--- src/rtl/mem_stage.sv ---
// MIPS pipeline memory-access stage: data-memory req/ack FSM, sub-word load/store
// lane handling, and the MEM/WB pipeline register feeding wb_stage.
module mem_stage #(
    parameter int ADDR_W = 32
) (
    input  logic              clk,
    input  logic              reset,
    input  logic              i_valid,
    input  logic [31:0]       i_alu_result,
    input  logic [31:0]       i_write_data,
    input  logic [4:0]        i_write_register,
    input  logic              i_reg_write,
    input  logic              i_mem_to_reg,
    input  logic              i_mem_read,
    input  logic              i_mem_write,
    input  logic [1:0]        i_mem_size,
    input  logic              i_mem_unsigned,
    output logic              o_stall,
    output logic              o_dmem_req,
    output logic              o_dmem_we,
    output logic [ADDR_W-1:0] o_dmem_addr,
    output logic [31:0]       o_dmem_wdata,
    output logic [3:0]        o_dmem_be,
    input  logic              i_dmem_ack,
    input  logic [31:0]       i_dmem_rdata,
    output logic              o_valid,
    output logic [31:0]       o_alu_result,
    output logic [31:0]       o_read_data,
    output logic [4:0]        o_write_register,
    output logic              o_reg_write,
    output logic              o_mem_to_reg,
    output logic              o_misaligned
);

    typedef enum logic {
        S_IDLE,
        S_WAIT
    } state_t;

    state_t      state;
    state_t      state_next;
    logic        stall_fsm;

    logic        is_byte;
    logic        is_half;
    logic        mem_op;
    logic        fault;
    logic        start;
    logic [1:0]  lane;
    logic [3:0]  be_calc;
    logic [31:0] wdata_calc;
    logic [7:0]  byte_sel;
    logic [15:0] half_sel;
    logic [31:0] load_data;

    // Access decode; size 11 falls through to word handling.
    always_comb begin
        is_byte = (i_mem_size == 2'b00);
        is_half = (i_mem_size == 2'b01);
        lane    = i_alu_result[1:0];
        mem_op  = i_valid & (i_mem_read | i_mem_write);
        fault   = mem_op & ((is_half & lane[0]) | (!is_byte && !is_half && (lane != 2'b00)));
        start   = mem_op & ~fault;
    end

    always_comb begin
        if (is_byte) begin
            be_calc    = 4'b0001 << lane;
            wdata_calc = {4{i_write_data[7:0]}};
        end else if (is_half) begin
            be_calc    = 4'b0011 << lane;
            wdata_calc = {2{i_write_data[15:0]}};
        end else begin
            be_calc    = 4'b1111;
            wdata_calc = i_write_data;
        end
    end

    // Upstream holds the instruction stable until the ack cycle, so the live
    // inputs still describe the outstanding access when the data returns.
    always_comb begin
        case (lane)
            2'b00:   byte_sel = i_dmem_rdata[7:0];
            2'b01:   byte_sel = i_dmem_rdata[15:8];
            2'b10:   byte_sel = i_dmem_rdata[23:16];
            default: byte_sel = i_dmem_rdata[31:24];
        endcase
        half_sel = lane[1] ? i_dmem_rdata[31:16] : i_dmem_rdata[15:0];
        if (is_byte)
            load_data = {{24{byte_sel[7] & ~i_mem_unsigned}}, byte_sel};
        else if (is_half)
            load_data = {{16{half_sel[15] & ~i_mem_unsigned}}, half_sel};
        else
            load_data = i_dmem_rdata;
    end

    always_comb begin
        state_next = state;
        stall_fsm  = 1'b0;
        case (state)
            S_IDLE: begin
                if (start) begin
                    state_next = S_WAIT;
                    stall_fsm  = 1'b1;
                end
            end
            S_WAIT: begin
                stall_fsm = ~i_dmem_ack;
                if (i_dmem_ack)
                    state_next = S_IDLE;
            end
            default: state_next = S_IDLE;
        endcase
        o_stall = reset & stall_fsm;
    end

    always_ff @(posedge clk or negedge reset) begin
        if (!reset) begin
            state            <= S_IDLE;
            o_dmem_req       <= 1'b0;
            o_dmem_we        <= 1'b0;
            o_dmem_addr      <= '0;
            o_dmem_wdata     <= '0;
            o_dmem_be        <= '0;
            o_valid          <= 1'b0;
            o_alu_result     <= '0;
            o_read_data      <= '0;
            o_write_register <= '0;
            o_reg_write      <= 1'b0;
            o_mem_to_reg     <= 1'b0;
            o_misaligned     <= 1'b0;
        end else begin
            state            <= state_next;
            o_misaligned     <= (state == S_IDLE) & fault;
            // Bubble by default; overridden below when an instruction retires.
            o_valid          <= 1'b0;
            o_alu_result     <= '0;
            o_read_data      <= '0;
            o_write_register <= '0;
            o_reg_write      <= 1'b0;
            o_mem_to_reg     <= 1'b0;

            if (state == S_IDLE) begin
                if (start) begin
                    o_dmem_req   <= 1'b1;
                    o_dmem_we    <= i_mem_write;
                    o_dmem_addr  <= {i_alu_result[ADDR_W-1:2], 2'b00};
                    o_dmem_wdata <= wdata_calc;
                    o_dmem_be    <= be_calc;
                end else if (i_valid && !mem_op) begin
                    o_valid          <= 1'b1;
                    o_alu_result     <= i_alu_result;
                    o_write_register <= i_write_register;
                    o_reg_write      <= i_reg_write;
                    o_mem_to_reg     <= i_mem_to_reg;
                end
            end else if (i_dmem_ack) begin
                o_dmem_req       <= 1'b0;
                o_valid          <= 1'b1;
                o_alu_result     <= i_alu_result;
                o_read_data      <= o_dmem_we ? '0 : load_data;
                o_write_register <= i_write_register;
                o_reg_write      <= i_reg_write;
                o_mem_to_reg     <= i_mem_to_reg;
            end
        end
    end

endmodule

--- config.mk ---
export PLATFORM = asap7
export DESIGN_NAME = mem_stage
export DESIGN_NICKNAME = d
export VERILOG_FILES = /design/src/rtl/mem_stage.sv
export SDC_FILE = /design/constraint.sdc
export NUM_CORES = 1
export LEC_CHECK = 0
export ABC_AREA = 1
export ABC_CLOCK_PERIOD_IN_PS = 490
export BUFFER_PORTS_ARGS = -buffer_cell BUFx2_ASAP7_75t_R
export CAP_MARGIN = 30
export CELL_PAD_IN_SITES_DETAIL_PLACEMENT = 2
export CELL_PAD_IN_SITES_GLOBAL_PLACEMENT = 2
export CORE_ASPECT_RATIO = 1.4
export CORE_MARGIN = 1
export CORE_UTILIZATION = 36
export CORNER = BC
export DETAILED_ROUTE_END_ITERATION = 8
export GPL_ROUTABILITY_DRIVEN = 0
export PLACE_DENSITY_LB_ADDON = 0.2
export SLEW_MARGIN = 20
export SYNTH_ARGS = -nofsm -noshare
export SYNTH_HDL_FRONTEND = slang
export SYNTH_SLANG_ARGS = --single-unit
--- constraint.sdc ---
# times in ps, capacitances in fF
create_clock -name clk -period 490 [get_ports clk]
set_input_delay 0 -clock clk [delete_from_list [all_inputs] [get_ports clk]]
set_output_delay 0 -clock clk [all_outputs]
set_load 0.5 [all_outputs]
==> impl_metrics.toml, run 1 <==
[synthesis]
yosys.area.top_type = "DFFASRHQNx1"
yosysUniqueCellTypes = 26
avgSynthCellArea_um2 = 0.135
ys.flop_type = "DFFASRHQNx1"
synthCells = 788
seq_area_frac_synth_pct = 50.4
ys_async_sr_fraction_pct = 100
synth_area_leaders = "DFFASRHQNx1 (50%), NAND2x1 (9.8%), OAI21x1 (8.4%)"
synthesis.area_um2 = 107
ys_ff_latch = 142
synth.top_cell.area_share_pct = 50.4
ys_warn_count = 1

[floorplanning]
die_y_um = 22.4
die_w_um = 16.6
start_util_pct = 36.3
rows = 75
ios = 256

[placed_design]
hpwl_um = 2120
io_buffers = 253
dpl.cell_count = 1302
dpl-instance-area_um2 = 133
pre_cts_slack_ps = 205

[cts]
root_buffer = "BUFx4"
clock-sinks = 142
post_cts_resized = 0
htree_levels = 4
clock_path_buffers = 2
cts_made_buffers = 17

[status]
error_line = "[ERROR DPL-0033] detailed placement checks failed during check placement."
outcome = "did not finish"
lastStage = "global routing"

[global_route]
grt_start_max_net_pins = 54
[what timing repair did]
item	CTS
hold endpoints to repair	192
setup buffers	0
hold buffers	271
[per-stage QoR]
step / utilization (%) / hold WS, ps
4_1_cts: 53.6 / -41.8
3_3_place_gp: 45.0 / 13.1
3_5_place_dp: 45.2 / 13.2
2_1_floorplan: - / -16.9
[logic make-up after synthesis]
| group | share of synthesized area [%] |
|---|---|
| AOI/OAI and AO/OA | 19.6 |
| buffers and inverters | 12.4 |
| DFF | 50.4 |
| other | 0.0819 |
| and+or+nand+nor | 17.5 |
[synthesized netlist by cell type, drive strengths merged, types with 7 or more instances]
cell type / number
INV: 205
DFFASRHQN: 142
NAND2: 122
OAI21: 77
AND2: 56
AOI21: 49
BUF: 41
AO21: 34
NOR2: 21
OA21: 11
AND3: 10
OA211: 9
AO22: 7
==> inputs of run 2 (changes only) <==
Settings changed: CELL_PAD_IN_SITES_DETAIL_PLACEMENT 2 to not set, CELL_PAD_IN_SITES_GLOBAL_PLACEMENT 2 to not set, CORE_ASPECT_RATIO 1.4 to not set, CORE_UTILIZATION 36 to 40, PLACE_DENSITY_LB_ADDON 0.2 to 0.15.
==> run 2 against run 1 <==
  * The flow now finishes, with violations (hold timing)
  * Synthesized cell count is the same
  * Area after synthesis did not move
==> impl_metrics.toml, run 2 <==
[power_and_ir_drop]
p_sw_uw = 464
irDropWorstVdd_mv = 2.85
p_int_uw = 912
combPwrFrac_pct = 36.0
pwr-share-seq_pct = 31.9
sw_frac_of_total_pct = 33.7
power_frac_clock_pct = 32.1
p_leak_nw = 85.7
power_density_nw_per_um2 = 7820

[routing]
drtPass1Iterations = 4
route.vias.total = 10116
drtIter0Drc = 110
routedWlPerCell_um = 1.58
drc_errors = 0
wirelength_um = 2890
avgViaCountPerCell = 5.53
ant_nets = 0

[finish]
diodes = 0
final_net_count = 1808
postLayoutCoreUtil_pct = 66.6
area.growth.synth_to_final_pct = 64.9
final_cell_mix = "BUFx2 (780), INVx1 (200), DFFASRHQNx1 (142), TIEHIx1 (142), NAND2x1 (120)"
reg_top3 = "o_alu_result: 32 flops, o_dmem_wdata: 32 flops, o_read_data: 32 flops"
drive_gt1_share_pct = 53.1
final_common_cell = "BUFx2"
fillCellCount = 1385

[setup_path]
critPathCapture = "o_dmem_wdata[6]"
crit_arrival_ps = 340
crit_path_start = "state"
endpoint_kind = "register"
cp_max_fo = 40
reg2reg_slack_ps = 198
critical_path.startpoint_type = "register"
crit_type = "reg -> reg"
r2r-end = "o_dmem_wdata[6]"
timing.rr.start = "state"
required_ps = 537
rr_worst_depth = 8

[synthesis]
ys_ff_latch = 142
yosysUniqueCellTypes = 26
synth.most_common_cell = "INVx1"
synth_area_leaders = "DFFASRHQNx1 (50%), NAND2x1 (9.8%), OAI21x1 (8.4%)"
yosys.area.top_type = "DFFASRHQNx1"
ys_warn_count = 1
synth.top_cells.by_count = "INVx1 (200), DFFASRHQNx1 (142), NAND2x1 (120), OAI21x1 (77), AND2x2 (56)"
seq_area_frac_synth_pct = 50.4
synth.top_cell.area_share_pct = 50.4
ys_async_sr_fraction_pct = 100
synthesis.area_um2 = 107
synthCells = 788
avgSynthCellArea_um2 = 0.135
ys.flop_type = "DFFASRHQNx1"

[floorplanning]
ios = 256
die_y_um = 18.3
core_um2 = 264
rows = 60
start_util_pct = 40.4
die_w_um = 18.3
die_area_um2 = 336

[timing]
max_freq_mhz = 3420
slew_headroom_pct = 25.4
setup-violations-final = 0
tightest_slew_ps = 239
hold_slack_ps = -4.66
drv_slew = 0
finalClockSkew_ps = 5.74
fin_crit_sh_pct = 59.6
finalHoldViolCount = 5
period_needed_ps = 292
rsz0062_at_grt = "no"
setup_tns_ps = 0

[hold_path]
hp-class = "in -> async"

[placed_design]
io_buffers = 253
hpwl_um = 1790

[cts]
htree_levels = 4
post_cts_resized = 0
cts_setup_buffers = 0
clock-sinks = 142
clk_pin_slew_ps = 14
root_buffer = "BUFx4"
cts_made_buffers = 17
clkLatencyLatePin_ps = 64
clock_path_buffers = 2
cts_tree = "built"

[global_route]
grt_start_max_net_pins = 91
grt-ovfl-total = 0
grt_pass1_wl_um = 4240
grt.total_usage_pct = 9.68
grt_pass1_vias = 8565

[run]
maxCapViolations = 0

[status]
outcome = "finished with violations"
violations = "hold timing"
==> run 2: how the worst min path moves through the flow <==
| stage | slack (ps) | startpoint | depth (start not counted) | endpoint |
|---|---|---|---|---|
| 4_1_cts | -40 | i_write_data[23] | 4 | o_dmem_wdata[23] |
| 2_1_floorplan | -17 | reset | 0 | o_alu_result[0] |
| 6_report | -5 | reset | 6 | o_dmem_wdata[11] |
| 3_3_place_gp | 13 | i_mem_to_reg | 2 | o_mem_to_reg |
| 3_5_place_dp | 13 | i_write_register[4] | 2 | o_write_register[4] |
| 5_1_grt | -2 | reset | 6 | o_dmem_wdata[11] |
==> run 2: through the flow <==
step	instances	setup WS, ps	power (mW)	area [µm²]
finish	1829	198	1.38	176
global route	1829	189	1.42	176
CTS	1563	205	1.33	156
detailed placement	1268	189	0.823	132
global placement	1268	192	0.821	132
floorplan	930	324	0.690	113
==> run 2: metal layers <==
layer	global-route usage (%)	wire length, µm
M7	0	0
M6	0	0
M5	3.03	138
M4	3.73	313
M3	19.1	1420
M2	21.8	1020
==> run 2: timing repair <==
action / CTS / global route
hold buffers: 263 / 265
endpoints found under the hold margin: 193 / 76
endpoints found under the setup margin: 0 / 0
==> run 2: worst max-delay path, stage by stage (launching register included) <==
cell	delay (ps)
DFFASRHQNx1	52
INVx1	18
NOR2x1	12
INVx1	7
AO21x2	69
BUFx6f	41
NAND2x1	15
OAI21x1	8
BUFx2	16
==> run 2: power by group through the flow <==
| stage | logic, mW | registers (mW) | clock network [mW] |
|---|---|---|---|
| after global routing | 0.522 | 0.442 | 0.460 |
| after floorplan | 0.246 | 0.444 | 0 |
| after global placement | 0.375 | 0.446 | 0 |
| final | 0.495 | 0.439 | 0.442 |
| after detailed placement | 0.377 | 0.446 | 0 |
| after CTS | 0.439 | 0.439 | 0.447 |
==> run 2: cell type report <==
cell class	count	area [µm²]	share of cell area [%]
repair buffers	788	57.9	32.9
flip-flops and latches	142	53.8	30.6
multi-input cells	398	39.7	22.5
inverters	205	9.10	5.17
tie cells	144	6.30	3.58
clock buffers	20	3.95	2.24
well taps	120	3.50	1.99
clock inverters	12	1.81	1.03
==> run 2: kinds of logic after synthesis <==
logic type,Yosys count,synth area share (%)
AOI/OAI and AO/OA,188,19.6
buffers and inverters,246,12.4
DFF,142,50.4
other,2,0.0819
and+or+nand+nor,210,17.5
(Power assumes the default switching activity.)
==> inputs of run 3 (changes only) <==
Settings changed: ABC_CLOCK_PERIOD_IN_PS 490 to 269.
Clock period 490 ps to 269 ps, I/O delays scaled along.
==> run 3 against run 2 <==
  * The run still ends with hold timing unresolved
  * Register-to-register slack got worse by 180 ps
  * Power increased by 81%
  * Global-route usage up 0.11 points
  * Non-clock buffer count grew 22
  * Flip-flop and latch count stayed put
  * Clock skew is 1.2 ps lower
  * Cell area is 0.62% higher
  * Critical path type is now reg -> out
  * Critical endpoint is now o_stall
  * Largest cell class unchanged
==> impl_metrics.toml, run 3 (synthesized netlist as in run 2, its figures left out) <==
[finish]
postLayoutCoreUtil_pct = 67.0
drive_gt1_share_pct = 53.6
reg_top3 = "o_alu_result: 32 flops, o_dmem_wdata: 32 flops, o_read_data: 32 flops"
final_common_cell = "BUFx2"
final_cell_mix = "BUFx2 (802), INVx1 (200), DFFASRHQNx1 (142), TIEHIx1 (142), NAND2x1 (120)"
fin_area_um2 = 177
fillCellCount = 1389
area.growth.synth_to_final_pct = 65.9
final_net_count = 1830
diodes = 0
multi_input_comb_area_um2 = 39.7
instances_no_fill = 1850
final-seq-area_um2 = 53.8

[timing]
finalClockSkew_ps = 4.54
rsz0062_at_grt = "no"
tightest_slew_ps = 173
slew_headroom_pct = 46.0
drv_slew = 0
setup_tns_ps = 0
finalHoldViolCount = 1
layout_setup_ws_ps = 20.0
hold_slack_ps = -0.631
period_needed_ps = 249
fin_crit_sh_pct = 92.6
max_freq_mhz = 4020
setup-violations-final = 0

[routing]
routedWlPerCell_um = 1.61
avgViaCountPerCell = 5.57
drc_errors = 0
drtPass1Iterations = 3
drtIter0Drc = 190
ant_nets = 0
route.vias.total = 10310
wirelength_um = 2980

[setup_path]
critical_path.startpoint_type = "register"
cp_max_fo = 50
crit_arrival_ps = 249
timing.rr.start = "state"
endpoint_kind = "output pin"
required_ps = 269
crit_type = "reg -> out"
crit_path_start = "state"

[floorplanning]
die_y_um = 18.3
die_area_um2 = 336
die_w_um = 18.3
rows = 60
ios = 256
core_um2 = 264
start_util_pct = 40.4

[run]
maxCapViolations = 0

[global_route]
grt.total_usage_pct = 9.78
grt_start_max_net_pins = 87
grt-ovfl-total = 0
grt_pass1_vias = 8535
grt_pass1_wl_um = 4280

[placed_design]
dpl-instance-area_um2 = 132
pre_cts_slack_ps = 77.7
hpwl_um = 1790
dpl.cell_count = 1271
io_buffers = 253

[cts]
clock-sinks = 142
htree_levels = 4
cts_setup_buffers = 0
cts_made_buffers = 17
root_buffer = "BUFx4"
clkLatencyLatePin_ps = 63
clock_path_buffers = 2
cts_tree = "built"
clk_pin_slew_ps = 12

[status]
outcome = "finished with violations"
violations = "hold timing"

[power_and_ir_drop]
irDropWorstVdd_mv = 6.39
p_leak_nw = 86.9
power_density_nw_per_um2 = 14100
power_mw = 2.49

[hold_path]
hp-class = "in -> reg"
hold_start = "i_mem_unsigned"
-- run 3: cell count changes in the layout (fill, tap and decap cells not counted), sizes merged --
cell / delta
BUF: +22
CKINVDC: -2
INV: +1
-- run 3: area by class of cell --
cell class                      instances  area share [%]
Tie cell                              144            3.56
Clock inverter                         11           0.683
Inverter                              205            5.14
Tap cell                              120            1.98
Multi-Input combinational cell        398            22.4
Clock buffer                           20            2.12
Timing Repair Buffer                  810            33.8
Sequential cell                       142            30.4
-- run 3: critical path: stages, from the launching register on --
cell	delay (ps)
DFFASRHQNx1	50
INVx1	15
NOR2x1	10
INVx1	6
AO21x2	23
BUFx6f	29
NAND2x1	21
AND2x2	17
BUFx2	13
-- run 3: final timing paths --
path	to	slack (ps)	cells past startpoint
worst max register to register	o_dmem_wdata[24]	21	8
worst min register to register	o_dmem_req	40	1
worst min-delay path	o_read_data[11]	-0.6	4
min in group asynchronous	o_dmem_wdata[19]	11	7
max in group asynchronous	o_dmem_we	166	8
worst max-delay path	o_stall	20	8
-- run 3: what timing repair did --
item | in CTS | in global routing
hold buffers | 264 | 284
endpoints found under the hold margin | 283 | 76
resized for setup | 0 | 0
endpoints found under the setup margin | 0 | 0
-- run 3: power by group --
group,leakage [nW],internal (mW),switching (mW)
registers,15.4,0.760,0.0396
clock network,4.29,0.411,0.350
logic,67.2,0.479,0.450
-- run 3: metal layers --
metal	vias to the layer above	GRT usage, %	wire, µm
M5	0	3.10	133
M2	5431	22.5	1040
M6	0	0	0
M4	155	3.41	330
M1	4058	-	-
M3	666	19.2	1470
M7	-	0	0
==> inputs of run 4 (changes only) <==
--- a/config.mk
+++ b/config.mk
@@ -7,5 +7,5 @@
 export LEC_CHECK = 0
 export ABC_AREA = 1
-export ABC_CLOCK_PERIOD_IN_PS = 269
+export ABC_CLOCK_PERIOD_IN_PS = 200
 export BUFFER_PORTS_ARGS = -buffer_cell BUFx2_ASAP7_75t_R
 export CAP_MARGIN = 30
==> constraint.sdc (replaced) <==
# times in ps, capacitances in fF
create_clock -name clk -period 200 [get_ports clk]
set_input_delay 20 -clock clk [delete_from_list [all_inputs] [get_ports clk]]
set_output_delay 20 -clock clk [all_outputs]
set_load 0.5 [all_outputs]
==> run 4 against run 3 <==
  * The run ends with setup timing unresolved
  * Non-clock buffer count fell by 217
  * Die area did not move
  * Clock skew fell by 0.99 ps
  * Cell area fell by 7.4%
  * Clock power rose by 50%
  * Wire length fell by 10%
  * Hold slack improved by 3.2 ps
  * Critical path type is now reg -> reg
  * Largest power group is now clock
==> impl_metrics.toml, run 4 (synthesized netlist as in run 2, its figures left out) <==
[timing]
layout_setup_ws_ps = -9.56
drv_slew = 0
slew_headroom_pct = 59.4
hold_slack_ps = 2.56
setup-violations-final = 7
max_freq_mhz = 4770
rsz0062_at_grt = "yes"
finalHoldViolCount = 0
period_needed_ps = 210
finalClockSkew_ps = 3.55
fin_crit_sh_pct = 105
tightest_slew_ps = 130

[finish]
area.growth.synth_to_final_pct = 53.7
drive_gt1_share_pct = 47.3
final_cell_mix = "BUFx2 (564), INVx1 (200), DFFASRHQNx1 (142), TIEHIx1 (142), NAND2x1 (116)"
instances_no_fill = 1634
diodes = 0
final_common_cell = "BUFx2"
fin_area_um2 = 164
reg_top3 = "o_alu_result: 32 flops, o_dmem_wdata: 32 flops, o_read_data: 32 flops"
final_net_count = 1613

[placed_design]
io_buffers = 253
dpl.cell_count = 1286
hpwl_um = 1870
dpl-instance-area_um2 = 134

[cts]
htree_levels = 4
clock-sinks = 142
cts_made_buffers = 17
clkLatencyLatePin_ps = 62
clock_path_buffers = 2
root_buffer = "BUFx4"
cts_tree = "built"
clk_pin_slew_ps = 13

[power_and_ir_drop]
power_density_nw_per_um2 = 20200
irDropWorstVdd_mv = 7.63
p_leak_nw = 79.2
power_frac_clock_pct = 34.5
pwr-share-seq_pct = 32.4
p_sw_mw = 1.14
p_int_mw = 2.18
sw_frac_of_total_pct = 34.3
combPwrFrac_pct = 33.1

[routing]
routedWlPerCell_um = 1.64
drtPass1Iterations = 2
wirelength_um = 2680
drtIter0Drc = 194
route.vias.total = 9051
wl_m3_um = 1260
avgViaCountPerCell = 5.54
wl_m2_um = 1020
drc_errors = 0
m4WireLength_um = 260
ant_nets = 0

[floorplanning]
die_w_um = 18.3
ios = 256
rows = 60
core_um2 = 264
die_y_um = 18.3
start_util_pct = 40.4
die_area_um2 = 336

[setup_path]
rr_worst_depth = 9
endpoint_kind = "register"
crit_type = "reg -> reg"
cp_common_cell = "INVx1"
cp_max_fo = 49
crit_path_cell_trace = "INVx1 > NOR2x1 > INVx1 > AO21x2 > BUFx3 > BUFx24 > NAND2x2 > OAI21x1 > BUFx2"
critical_path.startpoint_type = "register"
critical_path.slowest_cell = "DFFASRHQNx1"
crit_arrival_ps = 267
reg2reg_slack_ps = -10
critPathMaxStageDelay_ps = 43
required_ps = 257

[global_route]
grt_pass1_wl_um = 4280
grt_pass1_vias = 8678
grt_start_max_net_pins = 62
grt.total_usage_pct = 9.74
grt-ovfl-total = 0

[status]
violations = "setup timing"
outcome = "finished with violations"

[hold_path]
min_path_cells = 5
hp-class = "in -> reg"

[run]
maxCapViolations = 0
## run 4: cell count changes in the layout (fill, tap and decap cells not counted)
cell          previous run  this run
BUFx2                  802       564
BUFx3                    5        18
BUFx6f                   4        10
NAND2x1                120       116
NAND2x2                  2         6
CKINVDCx5p33             1         4
CKINVDCx6p67             0         3
INVx4                    6         3
BUFx12                   1         3
INVx3                    4         2
## run 4: final cells by class
class                   count  area, µm²
flip-flops and latches    142       53.8
well taps                 120       3.50
clock inverters            12       2.81
inverters                 205       9.10
multi-input cells         398       39.9
tie cells                 144       6.30
repair buffers            593       44.6
clock buffers              20       4.07
fillers                  1521        100
## run 4: power by group through the flow
stage / clock network [mW] / logic, mW / registers (mW)
floorplan: 0 / 0.603 / 1.09
detailed placement: 0 / 0.941 / 1.09
CTS: 1.15 / 1.08 / 1.07
global placement: 0 / 0.938 / 1.09
finish: 1.14 / 1.10 / 1.07
global route: 1.19 / 1.16 / 1.08
## run 4: through the flow
stage          total power [mW]  setup slack (ps)  utilization, %  setup TNS [ps]
6_report                   3.31             -9.56            62.1           -42.1
5_1_grt                    3.43             -16.7            62.1           -45.1
4_1_cts                    3.30             -10.4            60.8           -10.4
3_5_place_dp               2.03              16.6            50.7               0
3_3_place_gp               2.03              19.0            50.7               0
2_1_floorplan              1.69              34.2               -               0
## run 4: metal layers
| layer | GRT usage [%] | vias up | part of all wire, % |
|---|---|---|---|
| M1 | - | 3625 | - |
| M2 | 22.4 | 4724 | 38 |
| M3 | 18.9 | 556 | 47 |
| M4 | 3.35 | 144 | 9.7 |
| M5 | 3.45 | 2 | 5.2 |
| M6 | 0 | 0 | 0 |
| M7 | 0 | - | 0 |
## run 4: worst paths after layout
check	startpoint	endpoint
worst max-delay path	state	o_dmem_addr[7]
worst min-delay path	i_dmem_rdata[11]	o_read_data[11]
worst max register to register	state	o_dmem_addr[7]
worst min register to register	o_dmem_req	o_dmem_req
max in group asynchronous	reset	o_alu_result[11]
min in group asynchronous	reset	o_dmem_wdata[28]
## run 4: what timing repair did
action | in CTS | in global routing
hold endpoints to repair | 282 | 26
hold buffers | 268 | 45
gates cloned | 0 | 0
setup endpoints to repair | 1 | 5
resized for setup | 1 | 4
setup buffers | 3 | 0
pin swaps | 2 | 1
## run 4: critical path, delay by kind of cell, from the launching register on
family                 cells  cell delay [ps]
AO/OA/AOI/OAI              2               29
AND/OR/NAND/NOR            2               29
buffers and inverters      5               71
flip-flops                 1               43
